File: config.mk
export PLATFORM = asap7
export DESIGN_NAME = counter_sequencer
export DESIGN_NICKNAME = d
export VERILOG_FILES = /design/src/rtl/counter_sequencer.sv
export SDC_FILE = /design/constraint.sdc
export NUM_CORES = 1
export LEC_CHECK = 0
export ABC_AREA = 1
export BUFFER_PORTS_ARGS = -buffer_cell BUFx2_ASAP7_75t_R
export CAP_MARGIN = 20
export CORE_MARGIN = 1
export CORE_UTILIZATION = 45
export CORNER = BC
export DETAILED_ROUTE_END_ITERATION = 7
export PLACE_DENSITY = 0.8
export SYNTH_ARGS = -nofsm -noshare
export SYNTH_HDL_FRONTEND = slang
export SYNTH_SLANG_ARGS = --single-unit
File: constraint.sdc
# times in ps, capacitances in fF
create_clock -name clk -period 325 [get_ports clk]
set_clock_uncertainty 20 [all_clocks]
set_input_delay 65 -clock clk [delete_from_list [all_inputs] [get_ports clk]]
set_output_delay 65 -clock clk [all_outputs]
set_load 1 [all_outputs]
File: src/rtl/counter_sequencer.sv
// counter_sequencer: run-control sequencer driving the enable/clear of a W-bit counter
// Ports: clk/reset (sync, active-high); start/stop/pause strobes; mode/limit/reps run setup;
//        count from the counter; cnt_ena/cnt_clr to the counter; busy, tc_pulse, done, err,
//        reps_done status.
module counter_sequencer #(
  parameter int W = 16
) (
  input  logic         clk,
  input  logic         reset,
  input  logic         start,
  input  logic         stop,
  input  logic         pause,
  input  logic         mode,
  input  logic [W-1:0] limit,
  input  logic [7:0]   reps,
  input  logic [W-1:0] count,
  output logic         cnt_ena,
  output logic         cnt_clr,
  output logic         busy,
  output logic         tc_pulse,
  output logic         done,
  output logic         err,
  output logic [7:0]   reps_done
);
  localparam logic [2:0] S_IDLE  = 3'd0;
  localparam logic [2:0] S_CLEAR = 3'd1;
  localparam logic [2:0] S_RUN   = 3'd2;
  localparam logic [2:0] S_WRAP  = 3'd3;
  localparam logic [2:0] S_DONE  = 3'd4;
  logic [2:0]   r_state, w_next;
  logic         r_mode, r_err;
  logic [W-1:0] r_limit;
  logic [7:0]   r_reps, r_reps_done;
  logic         w_accept, w_hit, w_last;
  assign w_accept  = (r_state == S_IDLE) & start & ~stop & (limit != '0);
  assign busy      = r_state != S_IDLE;
  assign cnt_ena   = (r_state == S_RUN) & ~pause & ~stop;
  assign cnt_clr   = ((r_state == S_CLEAR) | (r_state == S_WRAP)) & ~stop;
  assign tc_pulse  = ((r_state == S_WRAP) | (r_state == S_DONE)) & ~stop;
  assign done      = (r_state == S_DONE) & ~stop;
  assign err       = r_err;
  assign reps_done = r_reps_done;
  assign w_hit     = cnt_ena & (count == r_limit - W'(1));
  // 9-bit sum so a saturated reps_done can never alias onto a small reps value
  assign w_last    = ~r_mode | ((r_reps != 8'd0) & ({1'b0, r_reps_done} + 9'd1 == {1'b0, r_reps}));
  // stop returns to IDLE from anywhere; undefined encodings also fall back to IDLE
  always_comb begin
    w_next = stop                 ? S_IDLE :
             r_state == S_IDLE    ? (w_accept ? S_CLEAR : S_IDLE) :
             r_state == S_CLEAR   ? S_RUN :
             r_state == S_RUN     ? (w_hit ? (w_last ? S_DONE : S_WRAP) : S_RUN) :
             r_state == S_WRAP    ? S_RUN : S_IDLE;
  end
  always_ff @(posedge clk) begin
    if (reset) begin
      r_state     <= S_IDLE;
      r_mode      <= 1'b0;
      r_limit     <= '0;
      r_reps      <= '0;
      r_reps_done <= '0;
      r_err       <= 1'b0;
    end else begin
      r_state <= w_next;
      r_err   <= (r_state == S_IDLE) & start & ~stop & (limit == '0);
      if (w_accept) begin
        r_mode      <= mode;
        r_limit     <= limit;
        r_reps      <= reps;
        r_reps_done <= '0;
      end else if (tc_pulse && r_reps_done != 8'hff) begin
        r_reps_done <= r_reps_done + 8'd1;
      end
    end
  end
endmodule

## Word-level counts from Yosys, hierarchy flattened

Cells that the tools add are included.

| storage, ports and cells | value |
|---|---|
| bits in registers | 37 |
| bits of input ports | 46 |
| word-level logic and storage cells | 48 |

| operators by class | value |
|---|---|
| add/sub/neg operators | 3 |
| equality and inequality tests | 7 |
| multiplexer cells | 7 |
| bitwise logic cells | 17 |
| reduce and logical (&&, ||, !) cells | 8 |

Operators by type and width:

| kind | number |
|---|---|
| equality test 16 bit | 1 |
| zero test 16 bit | 1 |
| nonzero test 16 bit | 1 |
| subtractor 16 x 1 -> 16 bit, second input constant | 1 |
| 2-to-1 mux 3 bit | 5 |
| AND 1 bit | 11 |
| adder 8 x 1 -> 9 bit, second input constant | 1 |
| equality test 9 x 8 -> 1 bit | 1 |
| adder 8 x 1 -> 8 bit, second input constant | 1 |
| inequality test 8 bit, second input constant | 1 |
| nonzero test 8 bit | 1 |
| equality test 3 x 2 -> 1 bit, second input constant | 2 |
| OR reduction 2 bit | 2 |
| equality test 3 x 1 -> 1 bit, second input constant | 1 |
| equality test 3 bit, second input constant | 1 |
| zero test 3 bit | 1 |
| inverter 1 bit | 3 |
| bitwise OR 1 bit | 3 |
| nonzero test 3 bit | 1 |
| 2-to-1 mux 2 bit | 1 |
| logical AND 1 bit | 1 |
| 2-to-1 mux 1 bit | 1 |

## Longest topological paths before layout

Gate-level depths: netlist of the first run.

| depth | value |
|---|---|
| word-level depth | 9 |
| gate-level depth with buffers | 14 |

## Worst setup path after synthesis of the first run

Ideal clock, no wire load.

| timing path | value |
|---|---|
| path type | input -> register |
| from | input port limit[12] |
| to | register r_limit[0] |
| setup time | 10.1 ps |
| arrival time | 225.1 ps |
| data required time | 294.9 ps |
| path slack | 69.9 ps |
| stages | 8 |
| cells stage by stage | INVx1 AND4x1 AND5x1 AOI21x1 INVx2 BUFx2 NAND2x1 OA211x2 |

| between the ends | value |
|---|---|
| word-level cells in the longest chain between the ends | 2 |

Ends and longest elaborated chain:

| item | RTL line | text |
|---|---|---|
| start: declaration | 14 | `input logic [W-1:0] limit,` |
| nonzero test 16 bit | 35 | `assign w_accept = (r_state == S_IDLE) & start & ~stop & (limit != '0);` |
| AND 1 bit | 35 |  |
| end signal: assignment | 67 | `r_limit <= limit;` |
| end: declaration | 32 | `logic [W-1:0] r_limit;` |

No other way between the ends.
A chain may end at the register's enable or synchronous reset.

## Worst setup path after layout of the first run

| timing path | value |
|---|---|
| from | register r_limit[0] |
| to | register r_state[1] |

| between the ends | value |
|---|---|
| word-level cells in the longest chain between the ends | 7 |

Ends and longest elaborated chain:

| item | RTL line | text |
|---|---|---|
| subtractor 16 x 1 -> 16 bit | 43 | `assign w_hit = cnt_ena & (count == r_limit - W'(1));` |
| equality test 16 bit | 43 |  |
| AND 1 bit | 43 |  |
| 2-to-1 mux 3 bit (2 in series) | 51 | `r_state == S_RUN ? (w_hit ? (w_last ? S_DONE : S_WRAP) : S_RUN) :` |
| 2-to-1 mux 3 bit | 50 | `r_state == S_CLEAR ? S_RUN :` |
| 2-to-1 mux 3 bit | 49 | `r_state == S_IDLE ? (w_accept ? S_CLEAR : S_IDLE) :` |
| end signal: assignment | 63 | `r_state <= w_next;` |
| end: declaration | 30 | `logic [2:0] r_state, w_next;` |

No other way between the ends.

==> impl_metrics.ini, run 1 <==
[final_layout]
final_common_cell = BUFx2
post-route-util = 0.545
n_antenna_cell = 0
syn_to_final_growth_pct = 17.6
nFillCells = 468
fin_nets = 414
layout-drive-gt1-share = 0.423
layout_common_cells = BUFx2, INVx1, NOR2x1, DFFHQNx1

[clocking]
cts_hold_buf = 0
cts_tree = built
cts_max_level = 2
post_cts_resized = 0
cts_buffer_depth = 2
numCtsBuffers = 5
clock_latency_ps = 41
cts_root_buffer = BUFx2
clock_sinks = 37
clkTransAtPathRegs_ps = 30
post-cts-setup-buffer-count = 0

[synthesis]
synth-seq-cells = 37
syn_inst = 309
synth_cell_types = 27
ys_seq_area_frac = 0.288
ys.warnings.count = 1
synth_area_per_cell_sq_um = 0.121
syn_area_sq_um = 37.5
postSynthNetCount = 355

[setup_path]
startpoint_type = flop
crit_family = simple AND/OR/NAND/NOR gates
cp_cell_sequence = NAND2x2 > NOR2x2 > NAND2x2 > INVx2 > NAND2x1 > NOR2x1 > XOR2x2 > NOR2x1 > NAND2x1 > NOR2x1 > NAND2x1 > OAI21x1 > AOI21x1
cp.depth = 13
ff2ff_path_depth = 13
cp.arrival_ps = 287
critical_path_buf_inv_count = 1
slowest_stage = DFFHQNx1
path_class = flop to flop
worst_setup_path_end_kind = flop
cp.required_ps = 337
crit_fanout = 7
max_stage_delay_ps = 61

[floorplan]
fp.coreArea_sq_um = 80.8
boundaryPins = 60
die-width_microns = 11.1
num_rows = 33
start_util = 0.464
die-area_sq_um = 124
die_h_microns = 11.1

[drt]
routed-via-count = 2552
drt_iter0_drc = 38
postRouteAntennaNets = 0
wl_per_cell_microns = 1.51
vias_per_cell = 5.87
drt_wl_total_microns = 658
drc_errors = 0
firstDrtPassIters = 3

[sta]
hold_violations = 0
final_max_slew_viol_count = 0
worstMarginPinSlew_ps = 96.4
period_needed_ps = 275
fin_crit_sh = 0.847
clock.fmax_ghz = 3.63
tns_ps = 0
setup_violations = 0
rsz0062_at_grt = false
slew-limit-headroom = 0.699

[power]
vdd_drop_max_mv = 2.12
power.density_nw_per_um2 = 10300
p_leak_nw = 28.2

[worst_hold_path]
whs_path_depth = 2
hp-class = input pin to flop

[global_routing]
grt_pass1_vias = 2519
grt_pass1_wl_microns = 1100
grt.total_usage = 0.0687
overflow = 0
grt_max_degree = 24

[flow_run]
max_cap_violations = 0

[place]
place.gp.congestion = 0.526
hpwl_microns = 557
portBuffers = 59

[status]
status = complete, no violations
[layout make-up]
class | instances | area [sq um] | area share
Clock buffer | 6 | 0.802 | 0.0182
Clock inverter | 2 | 0.175 | 0.00397
Inverter | 46 | 2.04 | 0.0463
Multi-Input combinational cell | 216 | 23.8 | 0.539
Sequential cell | 37 | 10.8 | 0.245
Tap cell | 66 | 1.92 | 0.0437
Timing Repair Buffer | 62 | 4.56 | 0.104
[where the power goes]
part,total [W],switching [W],internal [W]
Clock,0.000134,0.0000672,0.0000663
Sequential,0.000190,0.00000940,0.000181
Combinational,0.000128,0.0000624,0.0000658
[cell usage after synthesis]
| cell | n | share of area |
|---|---|---|
| AND2x4 | 1 | 0.0039 |
| AOI21x1 | 14 | 0.044 |
| OA21x2 | 32 | 0.087 |
| NAND2x2 | 3 | 0.012 |
| AO21x1 | 10 | 0.023 |
| NOR2x2 | 2 | 0.0078 |
| DFFHQNx1 | 37 | 0.29 |
| XNOR2x2 | 7 | 0.030 |
| NAND2x1 | 32 | 0.075 |
| OR4x1 | 2 | 0.0054 |
| INVx2 | 2 | 0.0031 |
| OR2x2 | 2 | 0.0047 |
| OAI22x1 | 1 | 0.0039 |
| AND5x1 | 1 | 0.0031 |
| XOR2x2 | 21 | 0.090 |
| OA211x2 | 9 | 0.028 |
| OAI21x1 | 10 | 0.031 |
| INVx1 | 44 | 0.051 |
| AND2x2 | 7 | 0.016 |
| BUFx2 | 8 | 0.016 |
| BUFx6f | 2 | 0.0078 |
| NAND3x1 | 4 | 0.017 |
| AND3x1 | 5 | 0.012 |
| NOR3x1 | 4 | 0.017 |
| NOR2x1 | 40 | 0.093 |
| AND4x1 | 6 | 0.016 |
| XOR2x1 | 3 | 0.014 |
[sequential cells by signal, indices dropped and copies added (netlist names)]
register / count
r_reps: 8
r_state: 3
r_mode: 1
reps_done: 8
err: 1
r_limit: 16
[cell families after synthesis]
| kind of cell | after synthesis | share of synthesized area |
|---|---|---|
| XOR/XNOR | 31 | 0.134 |
| buffers and inverters | 56 | 0.0778 |
| AND/OR/NAND/NOR | 109 | 0.283 |
| flip-flops | 37 | 0.288 |
| AO/OA/AOI/OAI | 76 | 0.217 |
[metal layers]
| metal | wire length [microns] | GRT usage |
|---|---|---|
| M7 | 0 | 0 |
| M6 | 0 | 0 |
| M5 | 28 | 0.0251 |
| M4 | 56 | 0.0258 |
| M3 | 301 | 0.131 |
| M2 | 271 | 0.154 |
[per-stage QoR]
step | instances | power, W | hold WS (ps) | worst slack, ps | area, sq um
6_report | 435 | 0.000452 | 16.4 | 49.6 | 44.1
5_1_grt | 435 | 0.000465 | 13.4 | 38.7 | 44.1
4_1_cts | 435 | 0.000454 | 15.5 | 50.0 | 44.1
3_5_place_dp | 427 | 0.000325 | 17.7 | 50.6 | 43.1
3_3_place_gp | 427 | 0.000324 | 17.3 | 55.4 | 43.1
2_1_floorplan | 309 | 0.000305 | 16.5 | 69.9 | 37.5
[worst reg2reg max path, delay by kind of cell, from the launching register on]
| kind | cells | stage delay (ps) |
|---|---|---|
| DFF | 1 | 61 |
| AOI/OAI and AO/OA | 2 | 20 |
| and+or+nand+nor | 9 | 131 |
| xor gates and xnor gates | 1 | 25 |
| buffers and inverters | 1 | 10 |
[path summary, 6_finish.rpt]
path                            start                       end  slack, ps
max reg2reg   r_limit[0]$_SDFFE_PP0P_     r_state[1]$_SDFF_PP0_         50
min                           reps[2]    r_reps[2]$_SDFFE_PP0P_         16
max           r_limit[0]$_SDFFE_PP0P_     r_state[1]$_SDFF_PP0_         50
min reg2reg  r_limit[15]$_SDFFE_PP0P_  r_limit[15]$_SDFFE_PP0P_         18
Note: power is estimated with default switching activity, not from simulation.
==> inputs of run 2 (changes only) <==
--- a/config.mk
+++ b/config.mk
@@ -5,14 +5,14 @@
 export SDC_FILE = /design/constraint.sdc
 export NUM_CORES = 1
 export LEC_CHECK = 0
-export ABC_AREA = 1
+export ABC_AREA = 0
 export BUFFER_PORTS_ARGS = -buffer_cell BUFx2_ASAP7_75t_R
 export CAP_MARGIN = 20
 export CORE_MARGIN = 1
 export CORE_UTILIZATION = 45
 export CORNER = BC
 export DETAILED_ROUTE_END_ITERATION = 7
-export PLACE_DENSITY = 0.8
+export PLACE_DENSITY = 0.82
 export SYNTH_ARGS = -nofsm -noshare
 export SYNTH_HDL_FRONTEND = slang
 export SYNTH_SLANG_ARGS = --single-unit
==> constraint.sdc (replaced) <==
# times in ps, capacitances in fF
create_clock -name clk -period 230 [get_ports clk]
set_clock_uncertainty 20 [all_clocks]
set_input_delay 46 -clock clk [delete_from_list [all_inputs] [get_ports clk]]
set_output_delay 46 -clock clk [all_outputs]
set_load 1 [all_outputs]
==> impl_metrics.ini, run 2 <==
[status]
status = complete, but fails checks
violations = setup timing

[floorplan]
fp.coreArea_sq_um = 80.4
start_util = 0.463
die-width_microns = 11.1
num_rows = 33
boundaryPins = 60
die_h_microns = 11.1
die-area_sq_um = 123

[final_layout]
final_cells = 451
top_register = r_limit
syn_to_final_growth_pct = 28.9
post-route-util = 0.597
finish.instance_area_sq_um = 48.0
fin_nets = 430
final_common_cell = BUFx2
largest_reg_flops = 16
layout-drive-gt1-share = 0.558
layout_common_cells = BUFx2, BUFx3, DFFHQNx1, NAND2x1, OA211x2
n_antenna_cell = 0

[sta]
slew-limit-headroom = 0.872
timing.final.ws_setup_ps = -4.95
rsz0062_at_grt = true
fin_crit_sh = 1.02
clock.fmax_ghz = 4.26
period_needed_ps = 235
hold_violations = 0
worstMarginPinSlew_ps = 40.8
setup_violations = 6
hold_ws_ps = 3.33
final_max_slew_viol_count = 0

[setup_path]
cp.arrival_ps = 169
path_class = flop to primary output
crit_start = r_state[1]$_SDFF_PP0_
startpoint_type = flop
crit_fanout = 4
cp.required_ps = 164
worst_setup_path_end_kind = primary output
timing.rr.start = r_limit[3]$_SDFFE_PP0P_

[global_routing]
grt_pass1_wl_microns = 1260
overflow = 0
grt_max_degree = 31
gr-usage-m4 = 0.0237
grt.busiest_layer = M2
grt.total_usage = 0.0781
m3_usage = 0.155
grt_use_m2 = 0.174
grt_pass1_vias = 2898

[synthesis]
yosysTopAreaCell = DFFHQNx1
synth_area_per_cell_sq_um = 0.129
postSynthNetCount = 334
ys_async_sr_fraction = 0
yosysMostFrequentCell = DFFHQNx1
synth-seq-cells = 37
ys.warnings.count = 1
dominantRegCellSynth = DFFHQNx1
syn_inst = 288
ys_seq_area_frac = 0.290
netlist_top_cells_area = DFFHQNx1, XNOR2x2, OA211x2, NAND2x1, AND3x1
synth_top_area_frac = 0.290
synth_commonest_cells = DFFHQNx1, NAND2x1, OA211x2
synth_cell_types = 36
syn_area_sq_um = 37.2

[power]
p_leak_nw = 34.5
vdd_drop_max_mv = 4.10
power.density_nw_per_um2 = 13800

[place]
dpl.cell_count = 433
place.gp.congestion = 0.569
portBuffers = 59
hpwl_microns = 630
dpl_cell_area_sq_um = 45.5

[drt]
wl_per_cell_microns = 1.74
firstDrtPassIters = 3
routed-via-count = 2983
wl_m4_microns = 73
drc_errors = 0
postRouteAntennaNets = 0
vias_per_cell = 6.61
m2Wirelength_microns = 296
drt_iter0_drc = 82
drt_wl_total_microns = 786
route.m3.wl_microns = 376

[clocking]
cts_root_buffer = BUFx2
cts_buffer_depth = 2
clock_sinks = 37
clock_latency_ps = 38
clkTransAtPathRegs_ps = 25
numCtsBuffers = 5
cts_max_level = 2
cts_hold_buf = 0
cts_tree = built

[worst_hold_path]
hp-class = input pin to flop
hold_start = start

[flow_run]
max_cap_violations = 0
-- run 2: cell count changes after synthesis, moves of 4 or more --
cell | before | now
XOR2x2 | 21 | 4
OR5x1 | 0 | 4
INVx1 | 44 | 28
NOR2x1 | 40 | 6
AND3x1 | 5 | 17
OR3x1 | 0 | 7
OA211x2 | 9 | 29
AOI21x1 | 14 | 2
XNOR2x2 | 7 | 27
AO21x1 | 10 | 5
OA21x2 | 32 | 4
AND5x1 | 1 | 10
-- run 2: final cells by class --
| class | instances | area (sq um) |
|---|---|---|
| clock buffers | 8 | 0.904 |
| repair buffers | 108 | 8.97 |
| well taps | 66 | 1.92 |
| multi-input cells | 204 | 24.1 |
| flip-flops and latches | 37 | 10.8 |
| fillers | 416 | 32.4 |
| inverters | 28 | 1.28 |
-- run 2: worst max-delay path, cell delays in order (launching register included) --
cell and delay [ps]:
DFFHQNx1 44, BUFx3 20, OR4x1 30, AND2x4 19, INVx2 5, BUFx3 11
-- run 2: cell families after synthesis --
family	count (synthesis)	share of synthesized area
compound gates	53	0.163
xor+xnor	34	0.148
buf+inv	47	0.0803
flops	37	0.290
simple gates	117	0.319
-- run 2: final timing paths --
| kind | depth (start not counted) | end | slack (ps) |
|---|---|---|---|
| min reg2reg | 2 | reps_done[6]$_SDFFE_PP0P_ | 30 |
| min | 2 | err$_SDFF_PP0_ | 3 |
| max reg2reg | 7 | r_state[2]$_SDFF_PP0_ | -4 |
| max | 5 | tc_pulse | -5 |
-- run 2: stage by stage --
stage | setup TNS [ps] | total power (W) | setup slack (ps)
global route | -42.0 | 0.000678 | -9.50
detailed placement | -586 | 0.000490 | -20.1
floorplan | -30.4 | 0.000442 | -12.6
global placement | -536 | 0.000487 | -18.1
CTS | -19.3 | 0.000663 | -5.26
finish | -14.7 | 0.000663 | -4.95
-- run 2: metal layers --
layer | vias up | share of wire
M1 | 1200 | -
M7 | - | 0
M4 | 41 | 0.093
M3 | 184 | 0.48
M5 | 0 | 0.051
M6 | 0 | 0
M2 | 1558 | 0.38
-- run 2: repair_timing --
action | CTS | global route
pin swaps | 5 | 12
endpoints found under the setup margin | 3 | 6
resized for setup | 6 | 7
gates cloned | 1 | 0
setup buffers | 5 | 4
-- run 2: power by group --
part	total [W]	leakage [nW]	switching, W	internal (W)
logic	0.000221	27.6	0.0000909	0.000131
clock network	0.000174	0.718	0.0000809	0.0000935
registers	0.000267	6.16	0.0000113	0.000256
